The PDK used here is IHP SG13G2 with a modified .lib file: the timing, capacitance and power values were changed, while the .lef, .gds and wire RC files are unchanged. All results below are for the modified .lib, and differ from what the original PDK gives.

===== src/rtl/regfile_write_arbiter.sv =====
// regfile_write_arbiter: shares the register file write port between two
// valid/ready requesters (round-robin) and a clear engine that zeroes every address.
// Ports: CLK100MHZ/rst_n (sync, active-low); clr_start/clr_busy/clr_done clear control;
// reqX_valid/addr/data/ready requester handshakes; rf_we/rf_addr/rf_data/rf_src registered write port.
module regfile_write_arbiter #(
  parameter int N = 3,
  parameter int W = 8
) (
  input  logic         CLK100MHZ,
  input  logic         rst_n,
  input  logic         clr_start,
  output logic         clr_busy,
  output logic         clr_done,
  input  logic         req0_valid,
  input  logic [N-1:0] req0_addr,
  input  logic [W-1:0] req0_data,
  output logic         req0_ready,
  input  logic         req1_valid,
  input  logic [N-1:0] req1_addr,
  input  logic [W-1:0] req1_data,
  output logic         req1_ready,
  output logic         rf_we,
  output logic [N-1:0] rf_addr,
  output logic [W-1:0] rf_data,
  output logic [1:0]   rf_src
);
  typedef enum logic {IDLE, CLEAR} state_t;
  state_t state, state_nx;
  logic prio;
  logic [N-1:0] cnt;
  logic arb_en;
  always_comb begin
    arb_en = rst_n && state == IDLE && !clr_start;
    req0_ready = arb_en && req0_valid && (!req1_valid || !prio);
    req1_ready = arb_en && req1_valid && (!req0_valid || prio);
    clr_busy = state == CLEAR;
    state_nx = state == IDLE ? (clr_start ? CLEAR : IDLE) : (&cnt ? IDLE : CLEAR);
  end
  // cnt holds the address currently presented on rf_addr during a sweep
  always_ff @(posedge CLK100MHZ) begin
    if (!rst_n) begin
      state <= IDLE;
      prio <= 1'b0;
      cnt <= '0;
      rf_we <= 1'b0;
      rf_addr <= '0;
      rf_data <= '0;
      rf_src <= 2'd0;
      clr_done <= 1'b0;
    end else begin
      state <= state_nx;
      clr_done <= state == CLEAR && &cnt;
      if (state == CLEAR) begin
        cnt <= cnt + 1'b1;
        rf_we <= !(&cnt);
        rf_addr <= cnt + 1'b1;
        rf_data <= '0;
        rf_src <= 2'd2;
      end else if (clr_start) begin
        cnt <= '0;
        rf_we <= 1'b1;
        rf_addr <= '0;
        rf_data <= '0;
        rf_src <= 2'd2;
      end else begin
        rf_we <= req0_ready || req1_ready;
        if (req0_ready || req1_ready) begin
          rf_addr <= req1_ready ? req1_addr : req0_addr;
          rf_data <= req1_ready ? req1_data : req0_data;
          rf_src <= {1'b0, req1_ready};
          prio <= req0_ready;
        end
      end
    end
  end
endmodule


===== config.mk =====
export PLATFORM = ihp-sg13g2
export DESIGN_NAME = regfile_write_arbiter
export DESIGN_NICKNAME = d
export VERILOG_FILES = /design/src/rtl/regfile_write_arbiter.sv
export SDC_FILE = /design/constraint.sdc
export NUM_CORES = 1
export LEC_CHECK = 0
export BUFFER_PORTS_ARGS = -buffer_cell sg13g2_buf_4
export CORE_AREA = 20 20 83 86
export CTS_BUF_LIST = sg13g2_buf_16
export DETAILED_ROUTE_END_ITERATION = 10
export DIE_AREA = 0 0 103 106
export GPL_ROUTABILITY_DRIVEN = 0
export GPL_TIMING_DRIVEN = 0
export LIB_FILES = /design/modified/sg13g2_stdcell_typ_1p20V_25C.lib
export PLACE_DENSITY = 0.81
export SLEW_MARGIN = 20
export SYNTH_ARGS = -nofsm -noshare
export SYNTH_HDL_FRONTEND = slang
export SYNTH_SLANG_ARGS = --single-unit

===== constraint.sdc =====
create_clock -name CLK100MHZ -period 2.02 [get_ports CLK100MHZ]
set_input_delay 0.202 -clock CLK100MHZ [delete_from_list [all_inputs] [get_ports CLK100MHZ]]
set_output_delay 0.202 -clock CLK100MHZ [all_outputs]
set_load 0.01 [all_outputs]

===== ihp-sg13g2_excerpts/config.mk =====
# Some lines of ihp-sg13g2/config.mk
# A value set with ?= is a default, which the design's own settings replace.
export DONT_USE_CELLS += \
sg13g2_lgcp_1 \
sg13g2_sighold \
sg13g2_slgcp_1 \
sg13g2_dfrbp_2
export IO_PLACER_V ?= Metal2
export IO_PLACER_H ?= Metal3
export MIN_ROUTING_LAYER    ?= Metal2
export MAX_ROUTING_LAYER    ?= Metal5

===== ihp-sg13g2_excerpts/tech.lef =====
# Some lines of ihp-sg13g2/lef/sg13g2_tech.lef
LAYER Metal1
  TYPE ROUTING ;
  DIRECTION HORIZONTAL ;
  PITCH 0.42 ;
  WIDTH 0.16 ;
END Metal1
LAYER Metal2
  TYPE ROUTING ;
  DIRECTION VERTICAL ;
  PITCH 0.48 ;
  WIDTH 0.20 ;
END Metal2
LAYER Metal3
  TYPE ROUTING ;
  DIRECTION HORIZONTAL ;
  PITCH 0.42 ;
  WIDTH 0.20 ;
END Metal3
LAYER Metal4
  TYPE ROUTING ;
  DIRECTION VERTICAL ;
  PITCH 0.48 ;
  WIDTH 0.20 ;
END Metal4
LAYER Metal5
  TYPE ROUTING ;
  DIRECTION HORIZONTAL ;
  PITCH 0.42 ;
  WIDTH 0.20 ;
END Metal5
# Some lines of ihp-sg13g2/lef/sg13g2_stdcell.lef
SITE CoreSite
  CLASS CORE ;
  SIZE 0.48 BY 3.78 ;
END CoreSite

===== ihp-sg13g2_excerpts/setRC.tcl =====
# Some lines of ihp-sg13g2/setRC.tcl
# Resistance in kohm and capacitance in pF, per um of wire. Final timing uses extracted values instead.
set_layer_rc -layer Metal2 -resistance 2.53519E-03 -capacitance 1.69121E-04
set_layer_rc -layer Metal3 -resistance 1.54329E-03 -capacitance 1.82832E-04
set_layer_rc -layer Metal4 -resistance 6.31424E-04 -capacitance 1.66454E-04
set_layer_rc -layer Metal5 -resistance 6.84051E-04 -capacitance 8.57431E-05
set_wire_rc -signal -resistance 2.07259E-03 -capacitance 1.73072E-04
set_wire_rc -clock -resistance 2.48603E-03 -capacitance 1.44812E-04

===== ihp-sg13g2_excerpts/modified/cells.lib =====
/* modified .lib: these are not the original PDK's values */
/* An excerpt, not the whole library; the values are the modified ones that the flow read. Cells:
   for some kinds of gate, the type with the most instances after synthesis of the first run. Some
   cells of the worst setup path after synthesis of the first run are included. Delay tables are
   given for some arcs of that path, cut to the rows and columns near its slews and loads. Further
   tables are examples, with their first few index points only. Other cells, attributes and tables
   are omitted. */
/* /design/modified/sg13g2_stdcell_typ_1p20V_25C.lib (modified) */
library (sg13g2_stdcell_typ_1p20V_25C) {
  delay_model : table_lookup;
  capacitive_load_unit (1,pf);
  leakage_power_unit : "1pW";
  time_unit : "1ns";
  voltage_unit : "1V";
  input_threshold_pct_fall : 50;
  input_threshold_pct_rise : 50;
  nom_voltage : 1.2;
  output_threshold_pct_fall : 50;
  output_threshold_pct_rise : 50;
  slew_lower_threshold_pct_fall : 20;
  slew_lower_threshold_pct_rise : 20;
  slew_upper_threshold_pct_fall : 80;
  slew_upper_threshold_pct_rise : 80;
  power_lut_template (POWER_7x7ds1) {
    variable_1 : input_transition_time;
    variable_2 : total_output_net_capacitance;
  }
  lu_table_template (TIMING_DELAY_7x7ds1) {
    variable_1 : input_net_transition;
    variable_2 : total_output_net_capacitance;
  }
  power_lut_template (passive_POWER_7x1ds1) {
    variable_1 : input_transition_time;
  }
  cell (sg13g2_a21oi_1) {
    area : 9.072;
    cell_leakage_power : 122.49;
    pin (Y) {
      direction : "output";
      function : "!((A1*A2)+B1)";
      max_capacitance : 0.3;
      timing () {
        related_pin : "A1";
        timing_sense : negative_unate;
        timing_type : combinational;
        cell_rise (TIMING_DELAY_7x7ds1) {
          index_1 ("0.0186, 0.0966, 0.174");
          index_2 ("0.001, 0.0234");
          values ( \
            "0.0398737, 0.151898", \
            "0.0617506, 0.179488", \
            "0.0737261, 0.202684" \
          );
        }
      }
      internal_power () {
        related_pin : "B1";
        rise_power (POWER_7x7ds1) {
          index_1 ("0.0186, 0.0966, 0.174");
          index_2 ("0.001, 0.0234");
          values ( \
            "0.00182997, 0.00219508", \
            "0.00178146, 0.00199201", \
            "0.00190712, 0.00192954" \
          );
        }
      }
    }
    pin (A1) {
      direction : "input";
      capacitance : 0.00229058;
    }
    pin (A2) {
      direction : "input";
      capacitance : 0.00231761;
    }
    pin (B1) {
      direction : "input";
      capacitance : 0.0021875;
    }
  }
  cell (sg13g2_and3_1) {
    area : 12.7008;
    cell_leakage_power : 133.462;
    pin (X) {
      direction : "output";
      function : "(A*B*C)";
      max_capacitance : 0.3;
      timing () {
        related_pin : "B";
        timing_sense : positive_unate;
        timing_type : combinational;
        cell_rise (TIMING_DELAY_7x7ds1) {
          index_1 ("0.174, 0.3294");
          index_2 ("0.001, 0.0234");
          values ( \
            "0.16476, 0.248842", \
            "0.201449, 0.288891" \
          );
        }
      }
      internal_power () {
        related_pin : "C";
        rise_power (POWER_7x7ds1) {
          index_1 ("0.0186, 0.0966, 0.174");
          index_2 ("0.001, 0.0234");
          values ( \
            "0.00616179, 0.00638219", \
            "0.00602847, 0.00625006", \
            "0.00600505, 0.00616753" \
          );
        }
      }
    }
    pin (A) {
      direction : "input";
      capacitance : 0.00233286;
    }
    pin (B) {
      direction : "input";
      capacitance : 0.00231326;
    }
    pin (C) {
      direction : "input";
      capacitance : 0.00232068;
    }
  }
  cell (sg13g2_buf_1) {
    area : 7.2576;
    cell_leakage_power : 122.452;
    pin (X) {
      direction : "output";
      function : "A";
      max_capacitance : 0.3;
    }
    pin (A) {
      direction : "input";
      capacitance : 0.00185598;
    }
  }
  cell (sg13g2_buf_16) {
    area : 45.36;
    pin (X) {
      direction : "output";
      function : "A";
      max_capacitance : 4.8;
      timing () {
        related_pin : "A";
        timing_sense : positive_unate;
        timing_type : combinational;
        cell_fall (TIMING_DELAY_7x7ds1) {
          index_1 ("0.0186, 0.0966, 0.174");
          index_2 ("0.001, 0.3744");
          values ( \
            "0.0700664, 0.143812", \
            "0.111174, 0.186356", \
            "0.138468, 0.215916" \
          );
        }
      }
    }
    pin (A) {
      direction : "input";
      capacitance : 0.0139809;
    }
  }
  cell (sg13g2_dfrbpq_1) {
    area : 48.9888;
    cell_leakage_power : 331.835;
    pin (Q) {
      direction : "output";
      function : "IQ";
      max_capacitance : 0.3;
      timing () {
        related_pin : "CLK";
        timing_sense : non_unate;
        timing_type : rising_edge;
        cell_fall (TIMING_DELAY_7x7ds1) {
          index_1 ("0.0186, 0.0966");
          index_2 ("0.001, 0.0234, 0.039, 0.0648");
          values ( \
            "0.220628, 0.299039, 0.348535, 0.430228", \
            "0.274408, 0.353, 0.402692, 0.484342" \
          );
        }
      }
    }
    pin (CLK) {
      direction : "input";
      capacitance : 0.00232653;
      internal_power () {
        rise_power (passive_POWER_7x1ds1) {
          index_1 ("0.0186, 0.0966");
          values ( \
            "0.00718042, 0.00692933" \
          );
        }
      }
    }
    pin (D) {
      direction : "input";
      capacitance : 0.00119248;
    }
    pin (RESET_B) {
      direction : "input";
      capacitance : 0.00427279;
    }
    ff (IQ,IQN) {
      clear : "RESET_B'";
      clocked_on : "CLK";
      next_state : "D";
    }
  }
  cell (sg13g2_inv_1) {
    area : 5.4432;
    cell_leakage_power : 46.6224;
    pin (Y) {
      direction : "output";
      function : "!(A)";
      max_capacitance : 0.3;
      timing () {
        related_pin : "A";
        timing_sense : negative_unate;
        timing_type : combinational;
        cell_rise (TIMING_DELAY_7x7ds1) {
          index_1 ("0.0186, 0.0966");
          index_2 ("0.001, 0.0234, 0.039");
          values ( \
            "0.0187139, 0.0772562, 0.116605", \
            "0.0362484, 0.115915, 0.156831" \
          );
        }
      }
    }
    pin (A) {
      direction : "input";
      capacitance : 0.00240866;
    }
  }
  cell (sg13g2_mux2_1) {
    area : 18.144;
    cell_leakage_power : 197.071;
    pin (X) {
      direction : "output";
      function : "(!S*A0)+(S*A1)";
      max_capacitance : 0.3;
      timing () {
        related_pin : "A0";
        timing_sense : positive_unate;
        timing_type : combinational;
        cell_rise (TIMING_DELAY_7x7ds1) {
          index_1 ("0.0186, 0.0966");
          index_2 ("0.001, 0.0234");
          values ( \
            "0.0637652, 0.120764", \
            "0.0924288, 0.149696" \
          );
        }
      }
    }
    pin (A0) {
      direction : "input";
      capacitance : 0.00294738;
    }
    pin (A1) {
      direction : "input";
      capacitance : 0.00305769;
    }
    pin (S) {
      direction : "input";
      capacitance : 0.00535333;
    }
  }
  cell (sg13g2_nand2_1) {
    area : 7.2576;
    cell_leakage_power : 57.6844;
    pin (Y) {
      direction : "output";
      function : "!(A*B)";
      max_capacitance : 0.3;
      timing () {
        related_pin : "A";
        timing_sense : negative_unate;
        timing_type : combinational;
        cell_rise (TIMING_DELAY_7x7ds1) {
          index_1 ("0.0186, 0.0966, 0.174");
          index_2 ("0.001, 0.0234");
          values ( \
            "0.0213549, 0.0816487", \
            "0.0410833, 0.121742", \
            "0.0509285, 0.15351" \
          );
        }
      }
    }
    pin (A) {
      direction : "input";
      capacitance : 0.00300137;
    }
    pin (B) {
      direction : "input";
      capacitance : 0.00309724;
    }
  }
  cell (sg13g2_nor2_1) {
    area : 7.2576;
    cell_leakage_power : 74.6312;
    pin (Y) {
      direction : "output";
      function : "!(A+B)";
      max_capacitance : 0.3;
    }
    pin (A) {
      direction : "input";
      capacitance : 0.00346638;
    }
    pin (B) {
      direction : "input";
      capacitance : 0.00332773;
    }
  }
  cell (sg13g2_nor2_2) {
    area : 10.8864;
    pin (Y) {
      direction : "output";
      function : "!(A+B)";
      max_capacitance : 0.3;
      timing () {
        related_pin : "B";
        timing_sense : negative_unate;
        timing_type : combinational;
        cell_rise (TIMING_DELAY_7x7ds1) {
          index_1 ("0.0186, 0.0966");
          index_2 ("0.0234, 0.039");
          values ( \
            "0.12514, 0.182668", \
            "0.167885, 0.226706" \
          );
        }
      }
    }
    pin (A) {
      direction : "input";
      capacitance : 0.00661578;
    }
    pin (B) {
      direction : "input";
      capacitance : 0.00638892;
    }
  }
  cell (sg13g2_o21ai_1) {
    area : 9.072;
    cell_leakage_power : 154.501;
    pin (Y) {
      direction : "output";
      function : "!((A1+A2)*B1)";
      max_capacitance : 0.3;
      timing () {
        related_pin : "A1";
        timing_sense : negative_unate;
        timing_type : combinational;
        cell_rise (TIMING_DELAY_7x7ds1) {
          index_1 ("0.0186, 0.0966");
          index_2 ("0.001, 0.0234");
          values ( \
            "0.0995938, 0.333204", \
            "0.142069, 0.381488" \
          );
        }
      }
    }
    pin (A1) {
      direction : "input";
      capacitance : 0.00387728;
    }
    pin (A2) {
      direction : "input";
      capacitance : 0.00384169;
    }
    pin (B1) {
      direction : "input";
      capacitance : 0.00369107;
    }
  }
  cell (sg13g2_or2_2) {
    area : 10.8864;
    pin (X) {
      direction : "output";
      function : "(A+B)";
      max_capacitance : 0.6;
      timing () {
        related_pin : "A";
        timing_sense : positive_unate;
        timing_type : combinational;
        cell_fall (TIMING_DELAY_7x7ds1) {
          index_1 ("0.0186, 0.0966, 0.174");
          index_2 ("0.001, 0.0468");
          values ( \
            "0.173619, 0.286586", \
            "0.217764, 0.331482", \
            "0.251872, 0.367144" \
          );
        }
      }
    }
    pin (A) {
      direction : "input";
      capacitance : 0.00233329;
    }
    pin (B) {
      direction : "input";
      capacitance : 0.00216945;
    }
  }
  cell (sg13g2_or4_1) {
    area : 14.5152;
    cell_leakage_power : 98.0461;
    pin (X) {
      direction : "output";
      function : "(A+B+C+D)";
      max_capacitance : 0.3;
    }
    pin (A) {
      direction : "input";
      capacitance : 0.00245846;
    }
    pin (B) {
      direction : "input";
      capacitance : 0.00237229;
    }
    pin (C) {
      direction : "input";
      capacitance : 0.00234117;
    }
    pin (D) {
      direction : "input";
      capacitance : 0.00226318;
    }
  }
  cell (sg13g2_tiehi) {
    area : 7.2576;
    cell_leakage_power : 58.6468;
    pin (L_HI) {
      direction : "output";
      function : "1";
    }
  }
  cell (sg13g2_xor2_1) {
    area : 14.5152;
    cell_leakage_power : 175.576;
    pin (X) {
      direction : "output";
      function : "(A^B)";
      max_capacitance : 0.3;
      timing () {
        related_pin : "A";
        timing_sense : non_unate;
        timing_type : combinational;
        cell_rise (TIMING_DELAY_7x7ds1) {
          index_1 ("0.0186, 0.0966");
          index_2 ("0.001, 0.0234, 0.039");
          values ( \
            "0.0910256, 0.295534, 0.435601", \
            "0.135376, 0.346839, 0.487362" \
          );
        }
      }
    }
    pin (A) {
      direction : "input";
      capacitance : 0.00448131;
    }
    pin (B) {
      direction : "input";
      capacitance : 0.00400578;
    }
  }
}

Results with the modified .lib:
-- Use of the excerpt's cells after synthesis of the first run
- instances and area (cell ; count ; area of all instances (sq um)):
    a21oi_1 ; 27 ; 244.9
    dfrbpq_1 ; 20 ; 979.8
    o21ai_1 ; 12 ; 108.9
    and3_1 ; 11 ; 139.7
    nor2_1 ; 11 ; 79.8
    nand2_1 ; 8 ; 58.1
    buf_1 ; 4 ; 29.0
    mux2_1 ; 2 ; 36.3
    inv_1 ; 2 ; 10.9
    buf_16 ; 1 ; 45.4
    or4_1 ; 1 ; 14.5
    xor2_1 ; 1 ; 14.5
    nor2_2 ; 1 ; 10.9
    or2_2 ; 1 ; 10.9
    tiehi ; 1 ; 7.3
    other types (10) ; 16 ; 159.7
    total ; 119 ; 1950.5

-- Slew, load and delay along the worst setup path after synthesis of the first run
Ideal clock, no wire load.
- kind: reg2out
- launch clock arrival: 0.0000 ns
- arcs (cell ; timing arc ; edge in and out ; input transition (ns) ; fanout ; output load (pF) ; cell delay (ns) ; arrival at the output (ns)):
    dfrbpq_1 ; CLK to Q ; rise to fall ; 0.0000 ; 2 ; 0.0238 ; 0.2873 ; 0.2873
    buf_16 ; A to X ; fall to fall ; 0.1140 ; 9 ; 0.0231 ; 0.1218 ; 0.4091
    or2_2 ; A to X ; fall to fall ; 0.0264 ; 3 ; 0.0121 ; 0.2055 ; 0.6146
    nor2_2 ; B to Y ; fall to rise ; 0.0672 ; 9 ; 0.0327 ; 0.1866 ; 0.8011
    and3_1 ; B to X ; rise to rise ; 0.1935 ; 1 ; 0.0100 ; 0.2033 ; 1.0044
- arrival: 1.0044 ns
- required time: 1.8180 ns
- setup slack: 0.8136 ns

Results with the modified .lib:
==> results of run 1 <==
[critical path: cells and delay by family, from the launching register on]
family,cells,cell delay [ns]
buffers and inverters,4,0.58
and+or+nand+nor,3,0.54
DFF,1,0.28
[metrics by stage]
step                worst slack, ns  total power, W  std cells  utilization  area (µm²)
floorplan                    0.8136       0.0004180        138            -        2088
CTS                          0.2699       0.0008418        193       0.7923        2990
global route                 0.1854       0.0008689        193       0.7923        2990
detailed placement           0.4409       0.0004708        188       0.7322        2763
global placement             0.6605       0.0004649        181       0.7188        2713
finish                       0.2742       0.0008344        193       0.7923        2990
[layer usage]
| layer | part of all wire | up-vias | global-route usage |
|---|---|---|---|
| Metal1 | - | 558 | - |
| Metal2 | 0.56 | 479 | 0.1664 |
| Metal3 | 0.42 | 27 | 0.09381 |
| Metal4 | 0.017 | 2 | 0 |
| Metal5 | 0.0013 | - | 0 |
[state kept, by name, indices dropped and copies added, names as in the netlist]
| name | flops |
|---|---|
| clr_busy | 1 |
| clr_done | 1 |
| cnt | 3 |
| prio | 1 |
| rf_addr | 3 |
| rf_data | 8 |
| rf_src | 2 |
| rf_we | 1 |
[layout make-up]
cell class                 instances  share of cell area
tie                               20             0.04854
inverter                           2            0.003641
timing repair buffer              50              0.2257
sequential                        20              0.3277
multi-input combinational         89              0.2876
clock buffer                       5             0.07585
buffer                             7             0.03095
[worst paths after layout]
path	startpoint	to	slack (ns)	cells after the start
worst max-delay path	clr_busy	req0_ready	0.27	7
worst min-delay path	req0_data[6]	rf_data[6]	0.26	3
worst max register to register	clr_busy	rf_data[1]	0.52	7
worst min register to register	rf_src[0]	rf_src[0]	0.38	2
[cells in the mapped netlist, types with 2 or more instances]
master	instances
nand2b_1	3
o21ai_1	12
a21oi_1	27
nor2_1	11
buf_2	2
mux2_1	2
inv_1	2
dfrbpq_1	20
buf_1	4
and3_1	11
and2_1	2
nand2_1	8
nor2b_1	3
[logic make-up (layout without fill, tap and decap cells)]
kind of cell | count (synthesis) | after routing | share of synthesized area
AOI/OAI and AO/OA | 40 | 40 | 0.1888
DFF | 20 | 20 | 0.5023
xor gates and xnor gates | 1 | 1 | 0.007442
and+or+nand+nor | 46 | 46 | 0.2260
buffers and inverters | 9 | 64 | 0.05302
other | 1 | 20 | 0.003721
muxes | 2 | 2 | 0.01860
[power breakdown]
part / total [W] / internal [W] / switching (W)
clock: 0.000364 / 0.000262 / 0.000102
sequential: 0.000370 / 0.000363 / 0.00000708
combinational: 0.000101 / 0.0000481 / 0.0000527
total: 0.000834 / 0.000673 / 0.000162
==> reports/metrics.cfg, run 1 <==
[clocking]
htreeDepth = 2
clock-sinks = 20
cts_hold_buf = 0
tritoncts = done
clock_latency_ns = 0.14
clkTransAtPathRegs_ns = 0.02
cts_buffer_depth = 2
cts_buffers = 5
cts_root_buf = buf_16
post-cts-setup-buffers = 0
cts_resized = 0

[timing]
slew_violations = 0
whs_ns = 0.2632
rsz0062_at_grt = false
drv_fanout = 0
period_needed_ns = 1.746
fin_worst_skew_ns = 0.0003494
relSlewSlack = 0.9132
finalSetupViolations = 0
period_share = 0.8643
hold_violations = 0
worst_pin_slew_ns = 0.2177
fmax_mhz = 572.8
setup-tns-final_ns = 0

[routing]
wl_metal3_um = 1979
detail_route.vias_per_cell = 5.523
metal4_length_um = 78
routed_wl_um = 4667
wire_per_inst_um = 24.18
dr.pass1.iters = 4
drc = 0
dr_total_vias = 1066
wl_metal2_um = 2602
drtIter0Drc = 69
ant_nets = 0

[die]
die-area_mm2 = 0.01092
die_x_um = 103
core_mm2 = 0.003774
io_pins = 45
placementRows = 16
nWellTaps = 0
initial_core_util = 0.5168
fp.dieH_um = 106

[finish]
final_cell_mix = buf_4, a21oi_1, dfrbpq_1, tiehi, o21ai_1
syn2layout_area_growth_pct = 53.30
num-fill-cells = 162
drive_gt1_frac = 0.2746
register_area_um2 = 979.8
final_nets = 222
multi_input_area_um2 = 860.0
layout_commonest_cell = buf_4
antenna_cells = 0

[yosys]
ys_seq_area_frac = 0.5023
netlist.area_leader.share = 0.5023
synth.yosys.warnings = 1
yosysUniqueCellTypes = 25
synth_cells = 119
post_synth_instance_area_mm2 = 0.001950
synth_seq_cells = 20
synthTopCellsByArea = dfrbpq_1, a21oi_1, and3_1, o21ai_1, nor2_1
synth_top_cell_by_area = dfrbpq_1
avgSynthCellArea_um2 = 16.39
dominantRegCellSynth = dfrbpq_1

[grt]
grt_pass1_wl_um = 7315
antenna_found_initial = 0
grt_pass1_vias = 1121
grt_max_degree = 9
gr-total-overflow = 0
grt_usage = 0.06233

[setup_path]
path_cells = buf_16 -> buf_1 -> or2_2 -> nor2_2 -> buf_1 -> and3_1 -> buf_4
crit_path_start_kind = register
endpoint_kind = output pin
cp_slowest_cell = dfrbpq_1
worstPathRequired_ns = 1.82
crit_arrival_ns = 1.54
cp_max_fo = 8
crit_path_frequent_cell = buf_1
crit_type = register to output pin
critPathMaxStageDelay_ns = 0.28

[pwr]
powerDensity_mw_per_mm2 = 279.1
irDropWorstVdd_mv = 1.369
p_leak_nw = 74.58

[run]
cap_violations = 0

[min_path]
hold_path_class = primary input to register

[placed_design]
place.port_buffers = 43
hpwl_um = 3742

[status]
status = finished, final reports clean

Power figures use the tool's default switching activity.
==> run 2, diff against run 1 <==
- CORE_AREA: 20 20 83 86 -> default
- CORE_MARGIN: default -> 20
- CORE_UTILIZATION: default -> 50
- DIE_AREA: 0 0 103 106 -> default
- clock period: 2.02 -> 1.84 ns (I/O delays scaled with it)
Results with the modified .lib:
==> run 2 against run 1 <==
Worst setup slack worse by 0.17 ns. Sequential share of layout area hardly changed. Critical path depth stayed put. Clock skew is 0.00077 ns higher. Non-clock buffer count stayed put. Core utilization is 6.0 points higher. Sequential power is 9.7% higher. Clock power is 11% higher. Register-to-register slack worse by 0.18 ns. Hold slack worse by 0.019 ns. First-iteration DRC count is 29% higher. Critical path type unchanged. Largest cell class unchanged.
==> reports/metrics.cfg, run 2 (same netlist as run 1, synthesis figures left out) <==
[clocking]
cts_buffer_depth = 2  ; unchanged
clock_latency_ns = 0.14  ; about the same
cts_buffers = 5  ; unchanged
clock-sinks = 20  ; unchanged
htreeDepth = 2  ; unchanged
cts_root_buf = buf_16  ; unchanged
cts_hold_buf = 0  ; unchanged
tritoncts = done  ; unchanged
clkTransAtPathRegs_ns = 0.02  ; about the same

[die]
placementRows = 15  ; was 16
fp.dieH_um = 102.5  ; was 106 µm
core_mm2 = 0.003511  ; was 0.003774 mm²
io_pins = 45  ; unchanged
die_x_um = 102.5  ; was 103 µm
initial_core_util = 0.5556  ; was 0.5168
die-area_mm2 = 0.01050  ; was 0.01092 mm²
nWellTaps = 0  ; unchanged

[timing]
finalSetupViolations = 0  ; unchanged
fin_worst_skew_ns = 0.001116  ; was 0.0003494 ns
setup-tns-final_ns = 0  ; unchanged
fmax_mhz = 577.0
drv_fanout = 0  ; unchanged
slew_violations = 0  ; unchanged
worst_pin_slew_ns = 0.2259  ; was 0.2177 ns
hold_violations = 0  ; unchanged
rsz0062_at_grt = false  ; unchanged
period_share = 0.9418
period_needed_ns = 1.733
relSlewSlack = 0.9099  ; was 0.9132

[grt]
antenna_found_initial = 0  ; unchanged
grt_usage = 0.06680  ; was 0.06233
grt_pass1_wl_um = 7430  ; was 7315 µm
gr-total-overflow = 0  ; unchanged
grt_pass1_vias = 1109  ; was 1,121
grt_max_degree = 9  ; unchanged

[pwr]
p_sw_frac = 0.1978  ; was 0.1937
combPwrFrac = 0.122  ; was 0.121
power_w = 0.0009213  ; was 0.0008344 W
p_leak_nw = 61.57  ; was 74.58 nW
seqPwrFrac = 0.441  ; was 0.443
irDropWorstVdd_mv = 1.467  ; was 1.369 mV
p_int_w = 0.0007390  ; was 0.0006727 W
powerDensity_mw_per_mm2 = 307.7  ; was 279.1 mW/mm²
clockPowerShare = 0.437  ; was 0.436
power_switching_w = 0.0001822  ; was 0.0001617 W

[finish]
syn2layout_area_growth_pct = 53.49  ; was 53.30%
drive_gt1_frac = 0.2850  ; was 0.2746
final_nets = 222  ; unchanged
fin_area_mm2 = 0.002994  ; was 0.002990 mm²
num-fill-cells = 121  ; was 162
final_cell_mix = buf_4, a21oi_1, dfrbpq_1, tiehi, o21ai_1  ; unchanged
regMostFlops = rf_data  ; unchanged
reg.largest.list = rf_data x8, cnt x3, rf_addr x3  ; unchanged
antenna_cells = 0  ; unchanged
largest_reg_flops = 8  ; unchanged
layout_commonest_cell = buf_4  ; unchanged

[setup_path]
startpoint = clr_busy  ; unchanged
rrSetupSlack_ns = 0.34  ; was 0.52 ns
crit_arrival_ns = 1.55  ; was 1.54 ns
worstPathRequired_ns = 1.66  ; was 1.82 ns
crit_type = register to output pin  ; unchanged
timing.rr.start = clr_busy  ; unchanged
crit_end = req0_ready  ; unchanged
ff2ff_path_depth = 7  ; unchanged
endpoint_kind = output pin  ; unchanged
cp_max_fo = 8  ; unchanged
r2r-end = rf_data[2]  ; was rf_data[1]
crit_path_start_kind = register  ; unchanged

[placed_design]
place_area_mm2 = 0.002763  ; unchanged
place.port_buffers = 43  ; unchanged
hpwl_um = 3867  ; was 3742 µm

[routing]
wl_metal3_um = 1988  ; was 1979 µm
ant_nets = 0  ; unchanged
wire_per_inst_um = 24.62  ; was 24.18 µm
drc = 0  ; unchanged
routed_wl_um = 4751  ; was 4667 µm
drtIter0Drc = 89  ; was 69
dr_total_vias = 1058  ; was 1,066
wl_metal2_um = 2640  ; was 2602 µm
detail_route.vias_per_cell = 5.482  ; was 5.523
dr.pass1.iters = 4  ; unchanged
metal4_length_um = 121  ; was 78 µm

[min_path]
hold_path_class = primary input to register  ; unchanged

[run]
cap_violations = 0  ; unchanged

[status]
status = finished, final reports clean  ; unchanged

-- run 2: critical path, cell delays in order (launching register included) --
cell and delay [ns]:
dfrbpq_1 0.30, buf_16 0.12, buf_1 0.14, or2_2 0.28, nor2_2 0.12, buf_2 0.18
and3_1 0.16, buf_4 0.11
-- run 2: area by class of cell --
| class | count | area (µm²) | area share |
|---|---|---|---|
| buffer | 7 | 92.53 | 0.03091 |
| clock buffer | 5 | 226.8 | 0.07576 |
| inverter | 2 | 10.89 | 0.003636 |
| multi-input combinational | 89 | 860.0 | 0.2873 |
| sequential | 20 | 979.8 | 0.3273 |
| tie | 20 | 145.2 | 0.04848 |
| timing repair buffer | 50 | 678.6 | 0.2267 |
-- run 2: worst min path at each step --
stage                       to  slack [ns]  depth (start not counted)         start
floorplan           rf_data[0]        0.32                          2  req0_data[0]
global placement     rf_src[0]        0.36                          2     rf_src[0]
detailed placement   rf_src[0]        0.39                          2     rf_src[0]
CTS                 rf_data[7]        0.24                          3  req0_data[7]
global route        rf_data[7]        0.24                          3  req0_data[7]
finish              rf_data[5]        0.24                          3  req0_data[5]
-- run 2: metal layers --
layer	vias to the layer above	part of all wire	track usage
Metal3	28	0.42	0.1029
Metal1	562	-	-
Metal2	468	0.56	0.1733
Metal5	-	0	0
Metal4	0	0.025	0
-- run 2: power by group through the flow --
stage	combinational, W	clock, W	sequential, W
final	0.000112	0.000403	0.000406
after CTS	0.000112	0.000410	0.000406
after global routing	0.000125	0.000431	0.000407
after global placement	0.000102	0	0.000408
after detailed placement	0.000110	0	0.000409
after floorplan	0.0000483	0	0.000411
-- run 2: stage by stage --
stage               setup slack [ns]  utilization  hold slack, ns  instances
floorplan                     0.6516            -          0.3184        138
global route                 0.02253       0.8527          0.2384        193
CTS                          0.03103       0.8517          0.2377        193
finish                        0.1070       0.8527          0.2437        193
global placement              0.5196       0.7726          0.3645        181
detailed placement            0.2114       0.7871          0.3891        188
-- run 2: what timing repair did --
item                                    CTS  global route
setup buffers                             0             0
endpoints found under the setup margin    0             2
gates resized for setup                   0             2
endpoints found under the hold margin     0             0
==> run 3, diff against run 2 <==
- SETUP_SLACK_MARGIN: default -> 0.15
Results with the modified .lib:
==> run 3 against run 2 <==
Maximum frequency increased by 8.1%. Cell area increased by 1.2%. Clock skew is essentially flat. Clock power hardly changed. Sequential share of layout area shrank 0.37 points. Largest cell class unchanged.
==> reports/metrics.cfg, run 3 (same netlist as run 1, synthesis figures left out) <==
[pwr]
p_sw_frac = 0.1988  ; was 0.1978
power_switching_w = 0.0001838  ; was 0.0001822 W
powerDensity_mw_per_mm2 = 305.4  ; was 307.7 mW/mm²
seqPwrFrac = 0.439  ; was 0.441
p_leak_nw = 61.01  ; was 61.57 nW
combPwrFrac = 0.125  ; was 0.122
p_int_w = 0.0007411  ; was 0.0007390 W
clockPowerShare = 0.436  ; was 0.437
irDropWorstVdd_mv = 1.470  ; was 1.467 mV

[setup_path]
critPathMaxStageDelay_ns = 0.28  ; was 0.30 ns
cp_max_fo = 8  ; unchanged
worstPathRequired_ns = 1.66  ; about the same
crit_type = register to output pin  ; unchanged
endpoint_kind = output pin  ; unchanged
crit_path_frequent_cell = buf_1
crit_arrival_ns = 1.42  ; was 1.55 ns
crit_path_start_kind = register  ; unchanged
cp_slowest_cell = dfrbpq_1  ; unchanged
path_cells = nand2b_1 -> buf_1 -> buf_1 -> nand2_1 -> buf_1 -> nor2_1 -> buf_4  ; was buf_16 -> buf_1 -> or2_2 -> nor2_2 -> buf_2 -> and3_1 -> buf_4
rrSetupSlack_ns = 0.42  ; was 0.34 ns

[clocking]
htreeDepth = 2  ; unchanged
clock-sinks = 20  ; unchanged
cts_buffer_depth = 2  ; unchanged
cts_root_buf = buf_16  ; unchanged
clock_latency_ns = 0.14  ; about the same
cts_hold_buf = 0  ; unchanged
cts_buffers = 5  ; unchanged
tritoncts = done  ; unchanged
clkTransAtPathRegs_ns = 0.02  ; about the same

[routing]
wl_metal2_um = 2723  ; was 2640 µm
drc = 0  ; unchanged
drtIter0Drc = 87  ; was 89
detail_route.vias_per_cell = 5.482  ; about the same
routed_wl_um = 4815  ; was 4751 µm
top_layer = Metal4  ; unchanged
ant_nets = 0  ; unchanged
metal4_length_um = 94  ; was 121 µm
dr.pass1.iters = 4  ; unchanged
dr_total_vias = 1069  ; was 1,058
wl_metal3_um = 1996  ; was 1988 µm
wire_per_inst_um = 24.69  ; was 24.62 µm

[placed_design]
hpwl_um = 3867  ; unchanged
dpl.cell_count = 188  ; unchanged
place.port_buffers = 43  ; unchanged

[timing]
period_needed_ns = 1.604  ; was 1.733 ns
fin_worst_skew_ns = 0.001028  ; was 0.001116 ns
setup-tns-final_ns = 0  ; unchanged
worst_pin_slew_ns = 0.2229  ; was 0.2259 ns
slew_violations = 0  ; unchanged
finalSetupViolations = 0  ; unchanged
drv_fanout = 0  ; unchanged
rsz0062_at_grt = false  ; unchanged
period_share = 0.8717  ; was 0.9418
fmax_mhz = 623.5  ; was 577.0 MHz
hold_violations = 0  ; unchanged
relSlewSlack = 0.9111  ; was 0.9099

[grt]
antenna_found_initial = 0  ; unchanged
grt_pass1_vias = 1113  ; was 1,109
gr-total-overflow = 0  ; unchanged
grt_usage = 0.06709  ; was 0.06680
grt_max_degree = 9  ; unchanged
grt_pass1_wl_um = 7466  ; was 7430 µm

[finish]
layout_commonest_cell = buf_4  ; unchanged
antenna_cells = 0  ; unchanged
final_cell_mix = buf_4, a21oi_1, dfrbpq_1, tiehi, o21ai_1  ; unchanged
drive_gt1_frac = 0.2923  ; was 0.2850
regMostFlops = rf_data  ; unchanged
largest_reg_flops = 8  ; unchanged
syn2layout_area_growth_pct = 55.26  ; was 53.49%
fin_cells = 195  ; was 193
fin_util = 0.8625  ; was 0.8527
final_nets = 224  ; was 222
reg.largest.list = rf_data x8, cnt x3, rf_addr x3  ; unchanged

[status]
status = finished, final reports clean  ; unchanged

[die]
fp.dieH_um = 102.5  ; unchanged
placementRows = 15  ; unchanged
core_mm2 = 0.003511  ; unchanged
die-area_mm2 = 0.01050  ; unchanged
nWellTaps = 0  ; unchanged
initial_core_util = 0.5556  ; unchanged
die_x_um = 102.5  ; unchanged
io_pins = 45  ; unchanged

[run]
cap_violations = 0  ; unchanged

[min_path]
hold_path_class = primary input to register  ; unchanged

==> run 3: final cells by class <==
cell class	instances	area, µm²
sequential	20	979.8
clock buffer	5	226.8
inverter	2	10.89
fill	115	482.6
buffer	7	92.53
timing repair buffer	52	709.4
multi-input combinational	89	863.7
tie	20	145.2
==> run 3: what timing repair did <==
| item | 4_1_cts | 5_1_grt |
|---|---|---|
| setup buffers | 1 | 1 |
| gates resized for setup | 2 | 4 |
| endpoints found under the setup margin | 1 | 2 |
| pin swaps | 1 | 1 |
==> run 3: metrics by stage <==
step	hold slack, ns	worst slack, ns	cell area (µm²)	power (W)
after floorplan	0.3184	0.6516	2088	0.0004589
after global placement	0.3645	0.5196	2713	0.0005099
after detailed placement	0.3891	0.2114	2763	0.0005188
after CTS	0.2376	0.1632	3005	0.0009287
after global routing	0.2385	0.1543	3028	0.0009663
final	0.2422	0.2361	3028	0.0009250
==> run 3: final timing paths <==
kind                                   start         end  cells past startpoint
worst max-delay path                    prio  req1_ready                      7
worst min-delay path            req0_data[5]  rf_data[5]                      3
worst max register to register      clr_busy  rf_addr[2]                      5
worst min register to register     rf_src[0]   rf_src[0]                      2
==> run 3: power by group through the flow <==
| stage | Clock [W] | Combinational (W) | Sequential, W |
|---|---|---|---|
| final | 0.000403 | 0.000116 | 0.000406 |
| after global routing | 0.000431 | 0.000128 | 0.000407 |
| after CTS | 0.000410 | 0.000113 | 0.000406 |
| after detailed placement | 0 | 0.000110 | 0.000409 |
| after global placement | 0 | 0.000102 | 0.000408 |
| after floorplan | 0 | 0.0000483 | 0.000411 |
==> run 3: worst max-delay path: cells and delay by family (launching register included) <==
kind	cells	cell delay (ns)
buffers and inverters	4	0.62
DFF	1	0.28
and+or+nand+nor	3	0.36
==> run 3: routing by layer <==
metal / track usage / vias to the layer above
Metal2: 0.1742 / 479
Metal5: 0 / -
Metal1: - / 567
Metal4: 0 / 0
Metal3: 0.1033 / 23
